This run uses the IHP SG13G2 PDK with a modified .lib file. The gates' delay, capacitance and power values were changed, so the results differ from those of the original IHP SG13G2. The other PDK files (.lef, .gds, wire RC) are unchanged.

<file path="config.mk">
export PLATFORM = ihp-sg13g2
export DESIGN_NAME = act_pwl_pipe
export DESIGN_NICKNAME = d
export VERILOG_FILES = /design/src/rtl/act_pwl_pipe.sv
export SDC_FILE = /design/constraint.sdc
export NUM_CORES = 1
export LEC_CHECK = 0
export ABC_AREA = 1
export BUFFER_PORTS_ARGS = -buffer_cell sg13g2_buf_2
export CORE_MARGIN = 30
export CORE_UTILIZATION = 40
export CTS_CLUSTER_SIZE = 8
export DETAILED_ROUTE_END_ITERATION = 16
export LIB_FILES = /design/modified/sg13g2_stdcell_typ_1p20V_25C.lib
export PLACE_DENSITY = 0.71
export RECOVER_POWER = 100
export SETUP_SLACK_MARGIN = 0.2
export SYNTH_ARGS = -nofsm -noshare
export SYNTH_HDL_FRONTEND = slang
export SYNTH_SLANG_ARGS = --single-unit
</file>
<file path="constraint.sdc">
create_clock -name clk -period 10 [get_ports clk]
set_input_delay 2 -clock clk [delete_from_list [all_inputs] [get_ports clk]]
set_output_delay 2 -clock clk [all_outputs]
set_load 0.01 [all_outputs]
</file>
<file path="src/rtl/act_pwl_pipe.sv">
`default_nettype none
// ============================================================================
// Module      : act_pwl_pipe
// Description : Multi-lane, 3-stage pipelined piecewise-linear tanh/sigmoid
//               activation with valid/ready backpressure. Lane k of a beat
//               lives at bits [k*WIDTH +: WIDTH]; mode and last travel with
//               the beat. Optional saturated-lane counter is enabled by
//               defining the macro ACT_SAT_CNT_EN.
// Revision    : 1.0 - initial release
// ============================================================================
module act_pwl_pipe #(
  parameter int WIDTH = 16,
  parameter int FRAC  = 12,
  parameter int LANES = 4
) (
  input  logic                     clk,
  input  logic                     rst,
  input  logic                     in_valid,
  output logic                     in_ready,
  input  logic [LANES*WIDTH-1:0]   in_data,
  input  logic                     in_mode,
  input  logic                     in_last,
  output logic                     out_valid,
  input  logic                     out_ready,
  output logic [LANES*WIDTH-1:0]   out_data,
  output logic                     out_last
`ifdef ACT_SAT_CNT_EN
  ,
  input  logic                     sat_cnt_clr,
  output logic [31:0]              sat_cnt
`endif
);

  // Fixed-point constants in Q(FRAC); WIDTH-FRAC >= 3 keeps 2.5 representable
  // and FRAC >= 4 keeps 0.6875 exact.
  localparam logic [WIDTH-1:0] C_ONE      = {{(WIDTH-FRAC-1){1'b0}}, 1'b1, {FRAC{1'b0}}};
  localparam logic [WIDTH-1:0] C_HALF     = C_ONE >> 1;
  localparam logic [WIDTH-1:0] C_QUART    = C_ONE >> 2;
  localparam logic [WIDTH-1:0] C_ONE_HALF = C_ONE + C_HALF;
  localparam logic [WIDTH-1:0] C_TWO_HALF = (C_ONE << 1) + C_HALF;
  localparam logic [WIDTH-1:0] C_P6875    = C_HALF + (C_ONE >> 3) + (C_ONE >> 4);
  localparam logic [WIDTH-1:0] C_MAX_POS  = {1'b0, {(WIDTH-1){1'b1}}};
  localparam logic [WIDTH-1:0] C_MOST_NEG = {1'b1, {(WIDTH-1){1'b0}}};

  // Global advance: every stage shifts together whenever the output slot
  // is empty or being consumed.
  logic adv;

  // Stage 1 registers: sign and (pre-scaled) magnitude per lane.
  logic                         s1_valid_q, s1_valid_d;
  logic                         s1_mode_q,  s1_mode_d;
  logic                         s1_last_q,  s1_last_d;
  logic [LANES-1:0]             s1_sign_q,  s1_sign_d;
  logic [LANES-1:0][WIDTH-1:0]  s1_mag_q,   s1_mag_d;

  // Stage 2 registers: unsigned segment result t per lane.
  logic                         s2_valid_q, s2_valid_d;
  logic                         s2_mode_q,  s2_mode_d;
  logic                         s2_last_q,  s2_last_d;
  logic [LANES-1:0]             s2_sign_q,  s2_sign_d;
  logic [LANES-1:0][WIDTH-1:0]  s2_t_q,     s2_t_d;

  // Stage 3 (output) registers.
  logic                         out_valid_q, out_valid_d;
  logic                         out_last_q,  out_last_d;
  logic [LANES*WIDTH-1:0]       out_data_q,  out_data_d;

  // Combinational per-stage datapath results.
  logic [LANES-1:0]             w_sign1;
  logic [LANES-1:0][WIDTH-1:0]  w_mag1;
  logic [LANES-1:0][WIDTH-1:0]  w_t2;
  logic [LANES-1:0][WIDTH-1:0]  w_y3;
  logic [LANES-1:0][WIDTH-1:0]  w_h3;

  assign adv       = !out_valid_q || out_ready;
  assign in_ready  = adv;
  assign out_valid = out_valid_q;
  assign out_last  = out_last_q;
  assign out_data  = out_data_q;

  // Stage 1 datapath: split sign/magnitude, saturate the most negative code,
  // halve the magnitude for sigmoid (sigma(x) = 0.5 + 0.5*tanh(x/2)).
  always_comb begin
    w_sign1 = '0;
    w_mag1  = '0;
    for (int k = 0; k < LANES; k++) begin
      w_sign1[k] = in_data[k*WIDTH + WIDTH - 1];
      if (in_data[k*WIDTH +: WIDTH] == C_MOST_NEG) begin
        w_mag1[k] = C_MAX_POS;
      end else if (w_sign1[k]) begin
        w_mag1[k] = -in_data[k*WIDTH +: WIDTH];
      end else begin
        w_mag1[k] = in_data[k*WIDTH +: WIDTH];
      end
      if (in_mode) begin
        w_mag1[k] = w_mag1[k] >> 1;
      end
    end
  end

  // Stage 2 datapath: five-segment piecewise-linear approximation of tanh(m).
  always_comb begin
    w_t2 = '0;
    for (int k = 0; k < LANES; k++) begin
      if (s1_mag_q[k] < C_HALF) begin
        w_t2[k] = s1_mag_q[k];
      end else if (s1_mag_q[k] < C_ONE) begin
        w_t2[k] = C_QUART + (s1_mag_q[k] >> 1);
      end else if (s1_mag_q[k] < C_ONE_HALF) begin
        w_t2[k] = C_HALF + (s1_mag_q[k] >> 2);
      end else if (s1_mag_q[k] < C_TWO_HALF) begin
        w_t2[k] = C_P6875 + (s1_mag_q[k] >> 3);
      end else begin
        w_t2[k] = C_ONE;
      end
    end
  end

  // Stage 3 datapath: restore sign (tanh) or map to 0.5 +/- t/2 (sigmoid).
  always_comb begin
    w_y3 = '0;
    w_h3 = '0;
    for (int k = 0; k < LANES; k++) begin
      w_h3[k] = s2_t_q[k] >> 1;
      if (!s2_mode_q) begin
        w_y3[k] = s2_sign_q[k] ? -s2_t_q[k] : s2_t_q[k];
      end else begin
        w_y3[k] = s2_sign_q[k] ? (C_HALF - w_h3[k]) : (C_HALF + w_h3[k]);
      end
    end
  end

  // Pipeline next-state: hold everything unless advancing; data registers
  // only load behind a valid beat so bubbles do not toggle the datapath.
  always_comb begin
    s1_valid_d  = s1_valid_q;
    s1_mode_d   = s1_mode_q;
    s1_last_d   = s1_last_q;
    s1_sign_d   = s1_sign_q;
    s1_mag_d    = s1_mag_q;
    s2_valid_d  = s2_valid_q;
    s2_mode_d   = s2_mode_q;
    s2_last_d   = s2_last_q;
    s2_sign_d   = s2_sign_q;
    s2_t_d      = s2_t_q;
    out_valid_d = out_valid_q;
    out_last_d  = out_last_q;
    out_data_d  = out_data_q;
    if (adv) begin
      s1_valid_d  = in_valid;
      s2_valid_d  = s1_valid_q;
      out_valid_d = s2_valid_q;
      if (in_valid) begin
        s1_mode_d = in_mode;
        s1_last_d = in_last;
        s1_sign_d = w_sign1;
        s1_mag_d  = w_mag1;
      end
      if (s1_valid_q) begin
        s2_mode_d = s1_mode_q;
        s2_last_d = s1_last_q;
        s2_sign_d = s1_sign_q;
        s2_t_d    = w_t2;
      end
      if (s2_valid_q) begin
        out_last_d = s2_last_q;
        out_data_d = w_y3;
      end
    end
  end

  // Pipeline state registers; asynchronous reset discards in-flight beats.
  always_ff @(posedge clk or posedge rst) begin
    if (rst) begin
      s1_valid_q  <= 1'b0;
      s1_mode_q   <= 1'b0;
      s1_last_q   <= 1'b0;
      s1_sign_q   <= '0;
      s1_mag_q    <= '0;
      s2_valid_q  <= 1'b0;
      s2_mode_q   <= 1'b0;
      s2_last_q   <= 1'b0;
      s2_sign_q   <= '0;
      s2_t_q      <= '0;
      out_valid_q <= 1'b0;
      out_last_q  <= 1'b0;
      out_data_q  <= '0;
    end else begin
      s1_valid_q  <= s1_valid_d;
      s1_mode_q   <= s1_mode_d;
      s1_last_q   <= s1_last_d;
      s1_sign_q   <= s1_sign_d;
      s1_mag_q    <= s1_mag_d;
      s2_valid_q  <= s2_valid_d;
      s2_mode_q   <= s2_mode_d;
      s2_last_q   <= s2_last_d;
      s2_sign_q   <= s2_sign_d;
      s2_t_q      <= s2_t_d;
      out_valid_q <= out_valid_d;
      out_last_q  <= out_last_d;
      out_data_q  <= out_data_d;
    end
  end

`ifdef ACT_SAT_CNT_EN
  localparam int CNT_W = $clog2(LANES + 1);

  // Saturation flags follow their beat through stages 2 and 3 so the count
  // is credited only when the beat actually retires.
  logic [LANES-1:0]  s2_sat_q,    s2_sat_d;
  logic [CNT_W-1:0]  out_nsat_q,  out_nsat_d;
  logic [31:0]       sat_cnt_q,   sat_cnt_d;
  logic [LANES-1:0]  w_sat2;
  logic [CNT_W-1:0]  w_nsat3;
  logic [32:0]       w_sum;

  assign sat_cnt = sat_cnt_q;

  // Per-beat saturated-lane flags and population count.
  always_comb begin
    w_sat2  = '0;
    w_nsat3 = '0;
    for (int k = 0; k < LANES; k++) begin
      w_sat2[k] = (s1_mag_q[k] >= C_TWO_HALF);
      w_nsat3   = w_nsat3 + CNT_W'(s2_sat_q[k]);
    end
  end

  // Counter next-state: clear dominates; the add clamps at all-ones.
  always_comb begin
    s2_sat_d   = s2_sat_q;
    out_nsat_d = out_nsat_q;
    sat_cnt_d  = sat_cnt_q;
    w_sum      = {1'b0, sat_cnt_q} + 33'(out_nsat_q);
    if (adv && s1_valid_q) begin
      s2_sat_d = w_sat2;
    end
    if (adv && s2_valid_q) begin
      out_nsat_d = w_nsat3;
    end
    if (sat_cnt_clr) begin
      sat_cnt_d = '0;
    end else if (out_valid_q && out_ready) begin
      sat_cnt_d = w_sum[32] ? 32'hFFFF_FFFF : w_sum[31:0];
    end
  end

  // Counter state registers.
  always_ff @(posedge clk or posedge rst) begin
    if (rst) begin
      s2_sat_q   <= '0;
      out_nsat_q <= '0;
      sat_cnt_q  <= '0;
    end else begin
      s2_sat_q   <= s2_sat_d;
      out_nsat_q <= out_nsat_d;
      sat_cnt_q  <= sat_cnt_d;
    end
  end
`endif

endmodule
`default_nettype wire

</file>
<file path="ihp-sg13g2_excerpts/config.mk">
# Some lines of ihp-sg13g2/config.mk
# The design's config.mk overrides what is set with ?=.
export DONT_USE_CELLS += \
sg13g2_lgcp_1 \
sg13g2_sighold \
sg13g2_slgcp_1 \
sg13g2_dfrbp_2
export IO_PLACER_V ?= Metal2
export IO_PLACER_H ?= Metal3
export MIN_ROUTING_LAYER    ?= Metal2
export MAX_ROUTING_LAYER    ?= Metal5
</file>
<file path="ihp-sg13g2_excerpts/tech.lef">
# Some lines of ihp-sg13g2/lef/sg13g2_tech.lef
LAYER Metal1
  TYPE ROUTING ;
  DIRECTION HORIZONTAL ;
  PITCH 0.42 ;
  WIDTH 0.16 ;
END Metal1
LAYER Metal2
  TYPE ROUTING ;
  DIRECTION VERTICAL ;
  PITCH 0.48 ;
  WIDTH 0.20 ;
END Metal2
LAYER Metal3
  TYPE ROUTING ;
  DIRECTION HORIZONTAL ;
  PITCH 0.42 ;
  WIDTH 0.20 ;
END Metal3
LAYER Metal4
  TYPE ROUTING ;
  DIRECTION VERTICAL ;
  PITCH 0.48 ;
  WIDTH 0.20 ;
END Metal4
LAYER Metal5
  TYPE ROUTING ;
  DIRECTION HORIZONTAL ;
  PITCH 0.42 ;
  WIDTH 0.20 ;
END Metal5
# Some lines of ihp-sg13g2/lef/sg13g2_stdcell.lef
SITE CoreSite
  CLASS CORE ;
  SIZE 0.48 BY 3.78 ;
END CoreSite
</file>
<file path="ihp-sg13g2_excerpts/setRC.tcl">
# Some lines of ihp-sg13g2/setRC.tcl
# kohm/um and pF/um, for estimates until the routed wires are extracted.
set_layer_rc -layer Metal2 -resistance 2.53519E-03 -capacitance 1.69121E-04
set_layer_rc -layer Metal3 -resistance 1.54329E-03 -capacitance 1.82832E-04
set_layer_rc -layer Metal4 -resistance 6.31424E-04 -capacitance 1.66454E-04
set_layer_rc -layer Metal5 -resistance 6.84051E-04 -capacitance 8.57431E-05
set_wire_rc -signal -resistance 2.07259E-03 -capacitance 1.73072E-04
set_wire_rc -clock -resistance 2.48603E-03 -capacitance 1.44812E-04
</file>
<file path="ihp-sg13g2_excerpts/modified/cells.lib">
/* Modified .lib (not the original IHP SG13G2 values) */
/* An excerpt, not the whole library; the values are the modified ones that the flow read. It holds,
   for a selection of cell families, the type with the most instances after synthesis (run 1). Some
   cells of the worst setup path after layout (run 1) are included. Some of that path's arcs have
   their delay table, with only the index points near the path's slews and loads. Further tables are
   examples, with their first few index points only. Everything else is left out. */
/* /design/modified/sg13g2_stdcell_typ_1p20V_25C.lib (modified) */
library (sg13g2_stdcell_typ_1p20V_25C) {
  delay_model : table_lookup;
  capacitive_load_unit (1,pf);
  leakage_power_unit : "1pW";
  time_unit : "1ns";
  voltage_unit : "1V";
  nom_voltage : 1.2;
  power_lut_template (POWER_7x7ds1) {
    variable_1 : input_transition_time;
    variable_2 : total_output_net_capacitance;
  }
  lu_table_template (TIMING_DELAY_7x7ds1) {
    variable_1 : input_net_transition;
    variable_2 : total_output_net_capacitance;
  }
  power_lut_template (passive_POWER_7x1ds1) {
    variable_1 : input_transition_time;
  }
  cell (sg13g2_a21oi_1) {
    area : 9.072;
    cell_leakage_power : 236.967;
    pin (Y) {
      direction : "output";
      function : "!((A1*A2)+B1)";
      max_capacitance : 0.3;
      timing () {
        related_pin : "A1";
        timing_sense : negative_unate;
        timing_type : combinational;
        cell_rise (TIMING_DELAY_7x7ds1) {
          index_1 ("0.0186, 0.0966, 0.174");
          index_2 ("0.001, 0.0234");
          values ( \
            "0.0501939, 0.191212", \
            "0.0777331, 0.225943", \
            "0.0928082, 0.255144" \
          );
        }
      }
      internal_power () {
        related_pin : "B1";
        rise_power (POWER_7x7ds1) {
          index_1 ("0.0186, 0.0966, 0.174");
          index_2 ("0.001, 0.0234, 0.039");
          values ( \
            "0.00262369, 0.00314717, 0.00309888", \
            "0.00255414, 0.00285601, 0.0029122", \
            "0.00273431, 0.00276645, 0.00283607" \
          );
        }
      }
    }
    pin (A1) {
      direction : "input";
      capacitance : 0.00337559;
    }
    pin (A2) {
      direction : "input";
      capacitance : 0.00341543;
    }
    pin (B1) {
      direction : "input";
      capacitance : 0.00322368;
    }
  }
  cell (sg13g2_and3_1) {
    area : 12.7008;
    cell_leakage_power : 237.592;
    pin (X) {
      direction : "output";
      function : "(A*B*C)";
      max_capacitance : 0.3;
      timing () {
        related_pin : "A";
        timing_sense : positive_unate;
        timing_type : combinational;
        cell_rise (TIMING_DELAY_7x7ds1) {
          index_1 ("0.0186, 0.0966");
          index_2 ("0.001, 0.0234");
          values ( \
            "0.0970924, 0.178749", \
            "0.131436, 0.213643" \
          );
        }
      }
    }
    pin (A) {
      direction : "input";
      capacitance : 0.00349929;
    }
    pin (B) {
      direction : "input";
      capacitance : 0.00346989;
    }
    pin (C) {
      direction : "input";
      capacitance : 0.00348102;
    }
  }
  cell (sg13g2_buf_1) {
    area : 7.2576;
    cell_leakage_power : 289.031;
    pin (X) {
      direction : "output";
      function : "A";
      max_capacitance : 0.3;
      timing () {
        related_pin : "A";
        timing_sense : positive_unate;
        timing_type : combinational;
        cell_fall (TIMING_DELAY_7x7ds1) {
          index_1 ("0.0186, 0.0966, 0.174");
          index_2 ("0.001, 0.0234");
          values ( \
            "0.060603, 0.124075", \
            "0.0983035, 0.163456", \
            "0.121234, 0.187984" \
          );
        }
      }
    }
    pin (A) {
      direction : "input";
      capacitance : 0.00237656;
    }
  }
  cell (sg13g2_buf_2) {
    area : 9.072;
    pin (X) {
      direction : "output";
      function : "A";
      max_capacitance : 0.6;
      timing () {
        related_pin : "A";
        timing_sense : positive_unate;
        timing_type : combinational;
        cell_fall (TIMING_DELAY_7x7ds1) {
          index_1 ("0.0186, 0.0966");
          index_2 ("0.001, 0.0468, 0.078");
          values ( \
            "0.0702049, 0.140953, 0.181362", \
            "0.111928, 0.184171, 0.224678" \
          );
        }
      }
    }
    pin (A) {
      direction : "input";
      capacitance : 0.00275022;
    }
  }
  cell (sg13g2_dfrbpq_1) {
    area : 48.9888;
    cell_leakage_power : 990.401;
    pin (Q) {
      direction : "output";
      function : "IQ";
      max_capacitance : 0.3;
      timing () {
        related_pin : "CLK";
        timing_sense : non_unate;
        timing_type : rising_edge;
        cell_rise (TIMING_DELAY_7x7ds1) {
          index_1 ("0.0186, 0.0966");
          index_2 ("0.001, 0.0234");
          values ( \
            "0.236031, 0.33455", \
            "0.292763, 0.39215" \
          );
        }
      }
    }
    pin (CLK) {
      direction : "input";
      capacitance : 0.00373907;
      internal_power () {
        rise_power (passive_POWER_7x1ds1) {
          index_1 ("0.0186, 0.0966");
          values ( \
            "0.0114887, 0.0110869" \
          );
        }
      }
    }
    pin (D) {
      direction : "input";
      capacitance : 0.00191649;
    }
    pin (RESET_B) {
      direction : "input";
      capacitance : 0.00686699;
    }
    ff (IQ,IQN) {
      clear : "RESET_B'";
      clocked_on : "CLK";
      next_state : "D";
    }
  }
  cell (sg13g2_inv_1) {
    area : 5.4432;
    cell_leakage_power : 100.805;
    pin (Y) {
      direction : "output";
      function : "!(A)";
      max_capacitance : 0.3;
      timing () {
        related_pin : "A";
        timing_sense : negative_unate;
        timing_type : combinational;
        cell_fall (TIMING_DELAY_7x7ds1) {
          index_1 ("0.0966, 0.174");
          index_2 ("0.001, 0.0234");
          values ( \
            "0.0571452, 0.169704", \
            "0.0725858, 0.218729" \
          );
        }
      }
    }
    pin (A) {
      direction : "input";
      capacitance : 0.0030395;
    }
  }
  cell (sg13g2_mux2_1) {
    area : 18.144;
    cell_leakage_power : 591.214;
    pin (X) {
      direction : "output";
      function : "(!S*A0)+(S*A1)";
      max_capacitance : 0.3;
      timing () {
        related_pin : "A0";
        timing_sense : positive_unate;
        timing_type : combinational;
        cell_rise (TIMING_DELAY_7x7ds1) {
          index_1 ("0.0186, 0.0966");
          index_2 ("0.001, 0.0234");
          values ( \
            "0.0738744, 0.139909", \
            "0.107082, 0.173428" \
          );
        }
      }
    }
    pin (A0) {
      direction : "input";
      capacitance : 0.00364252;
    }
    pin (A1) {
      direction : "input";
      capacitance : 0.00377884;
    }
    pin (S) {
      direction : "input";
      capacitance : 0.00661591;
    }
  }
  cell (sg13g2_nand2_1) {
    area : 7.2576;
    cell_leakage_power : 210.426;
    pin (Y) {
      direction : "output";
      function : "!(A*B)";
      max_capacitance : 0.3;
      timing () {
        related_pin : "A";
        timing_sense : negative_unate;
        timing_type : combinational;
        cell_rise (TIMING_DELAY_7x7ds1) {
          index_1 ("0.0186, 0.0966, 0.174");
          index_2 ("0.001, 0.0234, 0.039");
          values ( \
            "0.0238539, 0.0912033, 0.136601", \
            "0.0458909, 0.135989, 0.183006", \
            "0.0568883, 0.171473, 0.224106" \
          );
        }
      }
    }
    pin (A) {
      direction : "input";
      capacitance : 0.0040403;
    }
    pin (B) {
      direction : "input";
      capacitance : 0.00416937;
    }
  }
  cell (sg13g2_nor2_1) {
    area : 7.2576;
    cell_leakage_power : 216.43;
    pin (Y) {
      direction : "output";
      function : "!(A+B)";
      max_capacitance : 0.3;
      internal_power () {
        related_pin : "B";
        rise_power (POWER_7x7ds1) {
          index_1 ("0.0186, 0.0966");
          index_2 ("0.001, 0.0234, 0.039");
          values ( \
            "0.00272673, 0.00323673, 0.0032398", \
            "0.0026249, 0.00292754, 0.0029709" \
          );
        }
      }
    }
    pin (A) {
      direction : "input";
      capacitance : 0.00273661;
    }
    pin (B) {
      direction : "input";
      capacitance : 0.00262715;
    }
  }
  cell (sg13g2_nor2b_1) {
    area : 9.072;
    pin (Y) {
      direction : "output";
      function : "!(A+!B_N)";
      max_capacitance : 0.3;
      timing () {
        related_pin : "A";
        timing_sense : negative_unate;
        timing_type : combinational;
        cell_rise (TIMING_DELAY_7x7ds1) {
          index_1 ("0.0186, 0.0966");
          index_2 ("0.001, 0.0234");
          values ( \
            "0.0307301, 0.146237", \
            "0.0506811, 0.176923" \
          );
        }
      }
    }
    pin (A) {
      direction : "input";
      capacitance : 0.00263113;
    }
    pin (B_N) {
      direction : "input";
      capacitance : 0.00203934;
    }
  }
  cell (sg13g2_o21ai_1) {
    area : 9.072;
    cell_leakage_power : 281.141;
    pin (Y) {
      direction : "output";
      function : "!((A1+A2)*B1)";
      max_capacitance : 0.3;
      timing () {
        related_pin : "A1";
        timing_sense : negative_unate;
        timing_type : combinational;
        cell_rise (TIMING_DELAY_7x7ds1) {
          index_1 ("0.0186, 0.0966, 0.174");
          index_2 ("0.001, 0.0234, 0.039");
          values ( \
            "0.100262, 0.33544, 0.496476", \
            "0.143022, 0.384048, 0.545508", \
            "0.170826, 0.425647, 0.587699" \
          );
        }
      }
    }
    pin (A1) {
      direction : "input";
      capacitance : 0.00310183;
    }
    pin (A2) {
      direction : "input";
      capacitance : 0.00307335;
    }
    pin (B1) {
      direction : "input";
      capacitance : 0.00295286;
    }
  }
  cell (sg13g2_xnor2_1) {
    area : 14.5152;
    cell_leakage_power : 521.976;
    pin (Y) {
      direction : "output";
      function : "!(A^B)";
      max_capacitance : 0.3;
      timing () {
        related_pin : "A";
        timing_sense : non_unate;
        timing_type : combinational;
        cell_rise (TIMING_DELAY_7x7ds1) {
          index_1 ("0.0186, 0.0966");
          index_2 ("0.001, 0.0234");
          values ( \
            "0.0462367, 0.158453", \
            "0.0696471, 0.185796" \
          );
        }
      }
    }
    pin (A) {
      direction : "input";
      capacitance : 0.00567801;
    }
    pin (B) {
      direction : "input";
      capacitance : 0.00513919;
    }
  }
}
</file>
(results with the modified .lib)
Word-level counts from Yosys, hierarchy flattened
Cells that the tools add are included.

storage, ports and cells
  register bits = 208
  bits in latches = 0
  RAM bits = 0
  bits in read-only memories = 0
  input port bits = 70
  output and inout bits = 67
  word-level logic and storage cells = 112
  memories = 0

operators by class
  $add $sub $neg = 28
  $mul = 0
  div/mod/pow operators = 0
  magnitude comparators = 16
  eq/ne operators = 4
  shift-type cells = 0
  muxes and demuxes = 40
  bitwise gates (word level) = 0
  reduce and logical (&&, ||, !) cells = 5

operators with widths
  cell                    count
  $mux 16                 32
  $lt 16x13->1 const B    8
  $neg 16->16             8
  $add 11x15->16 const A  4
  $add 12x15->16 const A  4
  $eq 16x16->1 const B    4
  $lt 16x12->1 const B    4
  $lt 16x14->1 const B    4
  $sub 12x15->16 const A  4
  $add 12x14->15 const A  4
  $mux 15                 4
  $add 12x13->14 const A  4
  $mux 14                 4
  $reduce_and 2->1        3
  $logic_not 1->1         1
  $logic_or 1x1->1        1

Logic depth before layout (Yosys ltp)
Gate-level depths: netlist (run 1).

  depth in word-level cells = 5
  depth in mapped cells = 14
  mapped depth without buffers = 14

Worst setup path before layout (run 1)
Ideal clock, no wire load.

  path type = input-to-output
  from = input out_ready
  to = output in_ready
  arrival = 2159 ps
  required time = 8000 ps
  slack = 5841 ps
  cell stages on the path = 2
  path buffers = 0
  path through = nor2b_2 > inv_2

between the ends
  word-level cells in the longest chain between the ends = 1

ends and longest elaborated chain
  item                RTL line  source
  start: declaration  24        input logic out_ready,
  $logic_or 1x1->1    75        assign adv = !out_valid_q || out_ready;
  end: declaration    19        output logic in_ready,

Every way passes these cells.

Final worst setup path (run 1)
Same ends and word-level chain as after synthesis.

Use of the excerpt's cells after synthesis (run 1)
instances and area
  cell type                      count  area (um2)
  nor2_1                         301    2184.5
  inv_1                          262    1426.1
  dfrbpq_1                       192    9405.8
  a21oi_1                        182    1651.1
  nand2_1                        128    929.0
  xnor2_1                        76     1103.2
  buf_1                          59     428.2
  nor2b_1                        38     344.7
  buf_2                          25     226.8
  o21ai_1                        19     172.4
  mux2_1                         11     199.6
  and3_1                         2      25.4
  types not in the excerpt (21)  384    4452.9
  total                          1679   22549.7

Cell delays on the worst setup path of the routed design (run 1)
With extracted wires. A load is pins plus wire; the timer also models wire resistance, so a delay can differ from the table's value at that load.

launch
  path type = input-to-output
  input arrival = 2.0000 ns

arc by arc
  cell type  arc   edge in and out  input wire delay (ns)  input transition (ns)  load capacitance (pF)  cell delay (ns)  output arrival (ns)
  buf_2      A->X  fall->fall       0.0001                 0.0002                 0.0038                 0.0646           2.0646
  nor2b_1    A->Y  fall->rise       0.0000                 0.0218                 0.0164                 0.1112           2.1758
  inv_1      A->Y  rise->fall       0.0001                 0.1295                 0.0181                 0.1603           2.3362
  buf_1      A->X  fall->fall       0.0001                 0.1252                 0.0154                 0.1490           2.4854

at the end point
  arrival = 2.4856 ns
  required time = 8.0000 ns
  slack = 5.5144 ns

(results with the modified .lib)
==> impl_metrics.yaml, run 1 <==
run_status:
  status: "finished, violations left"
  violations: "max-fanout violations"
place:
  dp_hpwl_um: 39480
  finalWeightedCongestion: 0.5239
  io_buffers: 136
  postPlaceCellArea_um2: 24020
power_and_ir_drop:
  vdd_drop_max_uv: 2880
  p_per_area_nw_per_um2: 164.4
  p_total_mw: 4.151
  p_leak_nw: 4473
timing:
  hold_viol: 0
  fin_crit_sh: 0.4486
  slew_viol_final: 0
  fmax_mhz: 222.9
  clock_skew_ns: 0.01869
  maxSlewHeadroom: 0.8606
  rsz0062_at_grt: "false"
  drv_fanout: 1
  max_slew.worst_pin.slew_ns: 0.3496
  setup_tns_ns: 0
  period_minus_slack_ns: 4.486
  setup_viol: 0
critical_path:
  path_class: "input pin to primary output"
  crit_buf_inv: 3
  crit_start: "out_ready"
  crit_end: "in_ready"
  slowest_delay_ns: 0.16
  worstPathArrival_ns: 2.49
  r2r_start: "out_valid"
  crit_chain: "buf_2 -> nor2b_1 -> inv_1 -> buf_1"
  start_kind: "input pin"
  rr_worst_depth: 12
  cp.depth: 4
  crit_required_ns: 8.00
  timing.reg2reg.setup_slack_ns: 7.44
  rr_endpoint: "s2_t_q[0]"
  cp_max_fo: 4
  crit_family: "buffers and inverters"
  cp_slowest_cell: "inv_1"
  end_kind: "primary output"
synth:
  syn_nets: 1749
  syn_area_per_cell_um2: 13.43
  yosys_warnings: 1
  ys_ff_latch: 192
  synthCells: 1679
  seq_area_frac_synth: 0.4171
  synth_cell_types: 33
  syn_area_um2: 22550
grt:
  antenna_found_initial: 0
  metal3_usage: 0.1326
  grt_pass1_wl_um: 75360
  busiest_layer: "Metal2"
  grt.total_usage: 0.07035
  grt_pass1_vias: 12060
  grt_max_degree: 17
  grt_util_metal2: 0.1492
  grt-ovfl-total: 0
  use_metal4: 0.0005260
finish:
  final_area_um2: 25250
  fill_cells: 3499
  syn_to_final_growth_pct: 11.96
  n_antenna_cell: 0
  final_common_cell: "nor2_1"
  layout-drive-gt1-share: 0.08796
  final_util: 0.4544
  mostFrequentLayoutCells: "nor2_1 (308), inv_1 (266), buf_1 (204), dfrbpq_1 (192), a21oi_1 (182)"
  nNetsFinal: 1982
routing:
  drt_first_pass_iters: 5
  wl_per_cell_um: 25.33
  ant_nets: 0
  num_vias: 11770
  first_iter_violations: 381
  via_per_inst: 6.163
  drc: 0
  wl_um: 48380
floorplan:
  tapCellCount: 0
  placementRows: 62
  io_pins: 137
  coreArea_um2: 55570
  die_y_um: 297.5
  start_util: 0.4059
  chipWidth_um: 297.5
  fp.dieArea_um2: 88480
cts:
  postCtsHoldBufs: 0
  cts_sinks: 192
  cts_resized: 0
  h-tree-depth: 5
  numCtsBuffers: 49
  cts_root_buf: "buf_8"
  clk_pin_slew_ns: 0.03
  clockBufferDepth: 3
  cts_tree: "built"
  clk_latency_ns: 0.46
  post-cts-setup-buffers: 0
job:
  max_cap_violations: 0
hold_path:
  hold_class: "flop to flop"
-- logic make-up (layout without fill, tap and decap cells) --
logic type / Yosys count / after routing / share of synthesized area
multiplexers: 11 / 11 / 0.008851
flip-flops: 192 / 192 / 0.4171
XOR/XNOR: 95 / 95 / 0.06115
buffers and inverters: 361 / 592 / 0.1000
AND/OR/NAND/NOR: 638 / 638 / 0.2378
AO/OA/AOI/OAI: 382 / 382 / 0.1751
-- stage by stage --
| stage | std cells | hold slack, ns | worst slack [ns] |
|---|---|---|---|
| detailed placement | 1861 | 0.3961 | 5.629 |
| CTS | 1910 | 0.4133 | 5.628 |
| floorplan | 1679 | 0.3816 | 0.8806 |
| global placement | 1861 | 0.3927 | 5.636 |
| finish | 1910 | 0.4066 | 5.514 |
| global route | 1910 | 0.4225 | 5.426 |
-- report_power, final --
part	total (mW)	internal (mW)	switching, mW
combinational	1.35	0.582	0.766
sequential	1.69	1.51	0.173
clock	1.12	0.849	0.263
-- cells in the mapped netlist (all sizes together) --
cell      n  share of area
nor2b    39          0.016
dfrbpq  192           0.42
nand2b   22         0.0093
nand3b    1        0.00056
nor3     73          0.034
xor2     19          0.012
a22oi   135          0.065
nand2   145          0.049
nor4     18          0.014
xnor2    76          0.049
and3      2         0.0011
a221oi   39          0.025
mux2     11         0.0089
a21o      4         0.0023
inv     272          0.067
buf      89          0.033
and2      1        0.00040
nand3    15         0.0060
nor2    322           0.11
o21ai    19         0.0076
a21oi   185          0.075
-- state kept, by name, indices dropped and copies added (netlist names) --
signal	flops
out_last	1
s2_sign_q	4
s1_valid_q	1
s1_mag_q	60
s1_mode_q	1
out_valid	1
out_data	64
s2_mode_q	1
s2_t_q	52
s1_sign_q	4
s2_last_q	1
s2_valid_q	1
s1_last_q	1
-- tightest hold or removal path, stage by stage (launching register included) --
cell	delay, ns
dfrbpq_1	0.27
nor2_1	0.06
nor2_1	0.03
-- layout make-up --
cell class | instances | area [um^2] | share of cell area
clock buffers | 49 | 1504 | 0.05956
multi-input cells | 1126 | 10760 | 0.4261
inverters | 272 | 1495 | 0.05920
repair buffers | 271 | 2088 | 0.08270
flip-flops and latches | 192 | 9406 | 0.3725
-- how the worst min path moves through the flow --
stage | depth (start not counted) | endpoint | from
after floorplan | 2 | s1_sign_q[0] | s1_sign_q[0]
after global placement | 2 | out_data[11] | out_data[11]
after detailed placement | 2 | out_data[11] | out_data[11]
after CTS | 2 | out_data[11] | out_data[11]
after global routing | 2 | out_data[11] | out_data[11]
final | 2 | out_data[11] | out_data[11]
-- per-layer routing --
layer | wire (um) | up-vias | share of wire
Metal3 | 25380 | 229 | 0.52
Metal2 | 21740 | 5421 | 0.45
Metal1 | - | 6121 | -
Metal5 | 0 | - | 0
Metal4 | 1265 | 0 | 0.026
Note: power is estimated with default switching activity, not from simulation.
==> inputs of run 2 (changes only) <==
--- a/config.mk
+++ b/config.mk
@@ -5,14 +5,14 @@
 export SDC_FILE = /design/constraint.sdc
 export NUM_CORES = 1
 export LEC_CHECK = 0
-export ABC_AREA = 1
+export ABC_AREA = 0
 export BUFFER_PORTS_ARGS = -buffer_cell sg13g2_buf_2
 export CORE_MARGIN = 30
 export CORE_UTILIZATION = 40
 export CTS_CLUSTER_SIZE = 8
 export DETAILED_ROUTE_END_ITERATION = 16
 export LIB_FILES = /design/modified/sg13g2_stdcell_typ_1p20V_25C.lib
-export PLACE_DENSITY = 0.71
+export PLACE_DENSITY = 0.72
 export RECOVER_POWER = 100
 export SETUP_SLACK_MARGIN = 0.2
 export SYNTH_ARGS = -nofsm -noshare
==> constraint.sdc (replaced) <==
create_clock -name clk -period 3.8 [get_ports clk]
set_input_delay 0.76 -clock clk [delete_from_list [all_inputs] [get_ports clk]]
set_output_delay 0.76 -clock clk [all_outputs]
set_load 0.01 [all_outputs]
(results with the modified .lib)
==> run 2 against run 1 <==
  * The run still ends with max-fanout violations unresolved
  * Combinational power grew to 3.1 times the previous value
  * Synthesized cell count is 22% higher
  * Clock skew is 0.011 ns lower
==> impl_metrics.yaml, run 2 <==
cts:
  clk_latency_ns: 0.45
  cts_sinks: 192
  clockBufferDepth: 3
  clk_pin_slew_ns: 0.03
  h-tree-depth: 5
  cts_resized: 0
  postCtsHoldBufs: 0
  cts_tree: "built"
  numCtsBuffers: 49
  post-cts-setup-buffers: 0
  cts_root_buf: "buf_8"
routing:
  via_per_inst: 6.895
  wl_per_cell_um: 28.05
  wl_um: 59770
  num_vias: 14690
  drt_first_pass_iters: 4
  ant_nets: 0
  first_iter_violations: 890
  drc: 0
synth:
  syn_nets: 2117
  synth.area.top_cells: "dfrbpq_1 (34%), o21ai_1 (8.1%), nand2_1 (4.1%)"
  seq_area_frac_synth: 0.3368
  syn_area_um2: 27930
  yosys_warnings: 1
  synth_flop_cell: "dfrbpq_1"
  synth_top_area_cell: "dfrbpq_1"
  syn_area_per_cell_um2: 13.64
  synthCells: 2047
  synth_cell_types: 38
  yosysMostFrequentCell: "o21ai_1"
  synth_common_cells: "o21ai_1 (249), dfrbpq_1 (192), nand2_1 (158)"
  ys_ff_latch: 192
  synth_top_area_share: 0.3368
critical_path:
  crit_start: "out_ready"
  worstPathArrival_ns: 1.70
  path_class: "input pin to primary output"
  end_kind: "primary output"
  cp_max_fo: 7
  r2r_start: "s2_mode_q"
  start_kind: "input pin"
  crit_required_ns: 3.04
finish:
  largest_reg_flops: 64
  syn_to_final_growth_pct: 3.554
  final_area_um2: 28920
  fill_cells: 4346
  final_common_cell: "buf_1"
  mostFrequentLayoutCells: "buf_1 (288), o21ai_1 (249), dfrbpq_1 (192), nand2_1 (158), nor2_1 (124)"
  n_antenna_cell: 0
  layout-drive-gt1-share: 0.06664
  nNetsFinal: 2203
floorplan:
  io_pins: 137
  fp.dieArea_um2: 105100
  tapCellCount: 0
  chipWidth_um: 324.2
  die_y_um: 324.2
  coreArea_um2: 68730
  start_util: 0.4063
  placementRows: 69
power_and_ir_drop:
  p_per_area_nw_per_um2: 400.1
  p_leak_nw: 5842
  vdd_drop_max_uv: 34430
run_status:
  status: "finished, violations left"
  violations: "max-fanout violations"
grt:
  grt_max_degree: 17
  antenna_found_initial: 0
  grt.total_usage: 0.07191
  grt_pass1_wl_um: 93820
  grt_pass1_vias: 14750
  grt-ovfl-total: 0
place:
  io_buffers: 136
  postPlaceCellArea_um2: 27580
  dp_hpwl_um: 48260
  finalWeightedCongestion: 0.5129
timing:
  max_slew.worst_pin.slew_ns: 0.5194
  fin_crit_sh: 0.6465
  setup_tns_ns: 0
  slew_viol_final: 0
  period_minus_slack_ns: 2.457
  clock_skew_ns: 0.007807
  maxSlewHeadroom: 0.7929
  drv_fanout: 1
  hold_viol: 0
  fmax_mhz: 407.1
  rsz0062_at_grt: "false"
  setup_viol: 0
hold_path:
  hp-start: "out_data[60]"
  hold_class: "flop to flop"
job:
  max_cap_violations: 0
-- run 2: power breakdown --
part	internal [mW]	switching, mW
sequential	3.92	0.492
combinational	2.03	2.17
clock	2.23	0.714
total	8.19	3.37
-- run 2: critical path, stage by stage --
cell,delay (ns)
buf_2,0.06
nor2b_1,0.26
inv_1,0.23
buf_1,0.20
buf_1,0.18
-- run 2: layout make-up --
cell class              instances  area, um^2  area share
multi-input cells            1433       14750      0.5101
flip-flops and latches        192        9406      0.3252
clock buffers                  49        1504     0.05201
inverters                     101       549.8     0.01901
repair buffers                356        2707     0.09361
-- run 2: through the flow --
stage	hold WS [ns]	power (mW)	worst slack, ns	cells	utilization
floorplan	0.4070	8.111	0.9594	2047	-
global placement	0.4001	8.636	1.117	2082	0.4012
detailed placement	0.4046	8.749	1.027	2082	0.4012
CTS	0.4226	11.70	1.388	2131	0.4231
global route	0.4398	12.16	1.137	2131	0.4208
finish	0.4172	11.57	1.343	2131	0.4208
-- run 2: cells by family (layout without fill, tap and decap cells) --
family          count (synthesis)  count (layout)  synth area share
flops                         192             192            0.3368
mux                            65              65           0.04880
xor+xnor                       28              28           0.01455
simple gates                  766             766            0.2559
buf+inv                       422             506            0.1342
compound gates                574             574            0.2097
-- run 2: layer usage --
| layer | vias to the layer above | wire, um | GRT usage |
|---|---|---|---|
| Metal1 | 7431 | - | - |
| Metal2 | 6824 | 27220 | 0.1577 |
| Metal3 | 436 | 30380 | 0.1306 |
| Metal4 | 2 | 2129 | 0.001552 |
| Metal5 | - | 39 | 0 |
-- run 2: final timing paths --
kind / to / slack, ns / cells past startpoint
max in group asynchronous: out_data[6] / 1.84 / 5
setup reg to reg: out_data[35] / 1.41 / 9
setup / recovery: in_ready / 1.34 / 5
min in group asynchronous: s1_mag_q[9] / 1.00 / 2
hold / removal: out_data[60] / 0.42 / 2
hold reg to reg: out_data[60] / 0.42 / 2
==> inputs of run 3 (changes only) <==
--- a/config.mk
+++ b/config.mk
@@ -12,7 +12,7 @@
 export CTS_CLUSTER_SIZE = 8
 export DETAILED_ROUTE_END_ITERATION = 16
 export LIB_FILES = /design/modified/sg13g2_stdcell_typ_1p20V_25C.lib
-export PLACE_DENSITY = 0.72
+export PLACE_DENSITY = 0.69
 export RECOVER_POWER = 100
 export SETUP_SLACK_MARGIN = 0.2
 export SYNTH_ARGS = -nofsm -noshare
==> constraint.sdc (replaced) <==
create_clock -name clk -period 2.35 [get_ports clk]
set_input_delay 0.47 -clock clk [delete_from_list [all_inputs] [get_ports clk]]
set_output_delay 0.47 -clock clk [all_outputs]
set_load 0.01 [all_outputs]
(results with the modified .lib)
==> run 3 against run 2 <==
  * The flow still finishes with violations (max-fanout violations)
  * Combinational power grew 64%
  * First-iteration DRC count shrank 3.7%
  * Cell count grew 1.4%
  * Clock power grew 61%
==> impl_metrics.yaml, run 3 (synthesis results as in run 2) <==
timing:
  rsz0062_at_grt: "false"
  fin_crit_sh: 0.8734
  drv_fanout: 1
  clock_skew_ns: 0.007521
  fmax_mhz: 487.2
  hold_viol: 0
  setup_tns_ns: 0
  max_slew.worst_pin.slew_ns: 0.6184
  period_minus_slack_ns: 2.053
  slew_viol_final: 0
  setup_viol: 0
  maxSlewHeadroom: 0.7534
grt:
  grt.total_usage: 0.07168
  use_metal4: 0.0005173
  grt_max_degree: 17
  antenna_found_initial: 0
  metal3_usage: 0.1330
  grt_util_metal2: 0.1547
  grt_pass1_vias: 14680
  busiest_layer: "Metal2"
  grt-ovfl-total: 0
  grt_pass1_wl_um: 93500
cts:
  cts_root_buf: "buf_8"
  h-tree-depth: 5
  postCtsHoldBufs: 0
  numCtsBuffers: 49
  cts_tree: "built"
  cts_sinks: 192
  clk_pin_slew_ns: 0.04
  clk_latency_ns: 0.45
  post-cts-setup-buffers: 0
  clockBufferDepth: 3
  cts_resized: 0
critical_path:
  path_class: "flop to flop"
  r2r_start: "s2_t_q[36]"
  worstPathArrival_ns: 2.33
  slowest_delay_ns: 0.51
  rr_endpoint: "out_data[44]"
  cp_slowest_cell: "nor4_1"
  start_kind: "flop"
  cp_max_fo: 6
  crit_chain: "nor4_1 -> nand4_1 -> o21ai_1 -> nand4_1 -> mux2_1"
  rr_worst_depth: 5
  cp_common_cell: "nand4_1"
  end_kind: "flop"
  crit_required_ns: 2.62
  timing.reg2reg.setup_slack_ns: 0.30
floorplan:
  start_util: 0.4063
  tapCellCount: 0
  io_pins: 137
  placementRows: 69
  die_y_um: 324.2
  fp.dieArea_um2: 105100
  chipWidth_um: 324.2
  coreArea_um2: 68730
power_and_ir_drop:
  p_per_area_nw_per_um2: 644.2
  p_leak_nw: 5806
  vdd_drop_max_uv: 14100
  p_total_mw: 18.78
routing:
  drt_first_pass_iters: 5
  via_per_inst: 6.856
  first_iter_violations: 857
  ant_nets: 0
  wl_per_cell_um: 27.69
  num_vias: 14820
  wl_um: 59840
  drc: 0
place:
  finalWeightedCongestion: 0.5112
  dp_hpwl_um: 48250
  postPlaceCellArea_um2: 27970
  io_buffers: 136
  placedCellCount: 2112
hold_path:
  hold_end: "s1_last_q"
  hp-start: "in_last"
  min_path_cells: 2
  hold_class: "input pin to flop"
finish:
  final_common_cell: "buf_1"
  final_area_um2: 29150
  syn_to_final_growth_pct: 4.392
  largest_reg_flops: 64
  fill_cells: 4377
  nNetsFinal: 2233
  n_antenna_cell: 0
  layout-drive-gt1-share: 0.06849
  layout.cells.non_filler: 2161
  mostFrequentLayoutCells: "buf_1 (308), o21ai_1 (249), dfrbpq_1 (192), nand2_1 (158), nor2_1 (124)"
run_status:
  status: "finished, violations left"
  violations: "max-fanout violations"
job:
  max_cap_violations: 0
==> run 3: final cells by class <==
type	count	area (um^2)	area share
multi-input cells	1433	14710	0.5047
clock buffers	49	1504	0.05159
flip-flops and latches	192	9406	0.3226
repair buffers	386	2977	0.1021
inverters	101	551.6	0.01892
==> run 3: worst max-delay path by stage <==
stage,startpoint,end,slack (ns)
6_report,s2_t_q[36],out_data[44],0.30
5_1_grt,out_valid,out_data[46],0.15
3_5_place_dp,in_data[2],s1_mag_q[12],0.30
3_3_place_gp,in_data[2],s1_mag_q[12],0.30
2_1_floorplan,in_data[17],s1_mag_q[24],0.59
4_1_cts,out_valid,in_ready,0.41
==> run 3: layer usage <==
metal / vias up / wire, um / part of all wire
Metal5: - / 57 / 0.00095
Metal4: 11 / 2155 / 0.036
Metal3: 425 / 30890 / 0.52
Metal2: 6867 / 26730 / 0.45
Metal1: 7512 / - / -
==> run 3: per-stage QoR <==
stage,hold WS (ns),worst slack [ns],util
2_1_floorplan,0.4070,0.5936,-
3_3_place_gp,0.3999,0.3031,0.4070
3_5_place_dp,0.4083,0.2959,0.4070
4_1_cts,0.2099,0.4063,0.4289
5_1_grt,0.2009,0.1479,0.4242
6_report,0.2368,0.2975,0.4242
==> run 3: power by group <==
part	total, mW	internal [mW]	switching [mW]
Sequential	7.13	6.34	0.792
Clock	4.76	3.61	1.14
Combinational	6.89	3.36	3.53
==> run 3: worst max-delay path, delay by kind of cell, from the launching register on <==
kind               cells  cell delay, ns
AOI/OAI and AO/OA      1            0.28
DFF                    1            0.34
muxes                  1            0.13
and+or+nand+nor        3            1.13
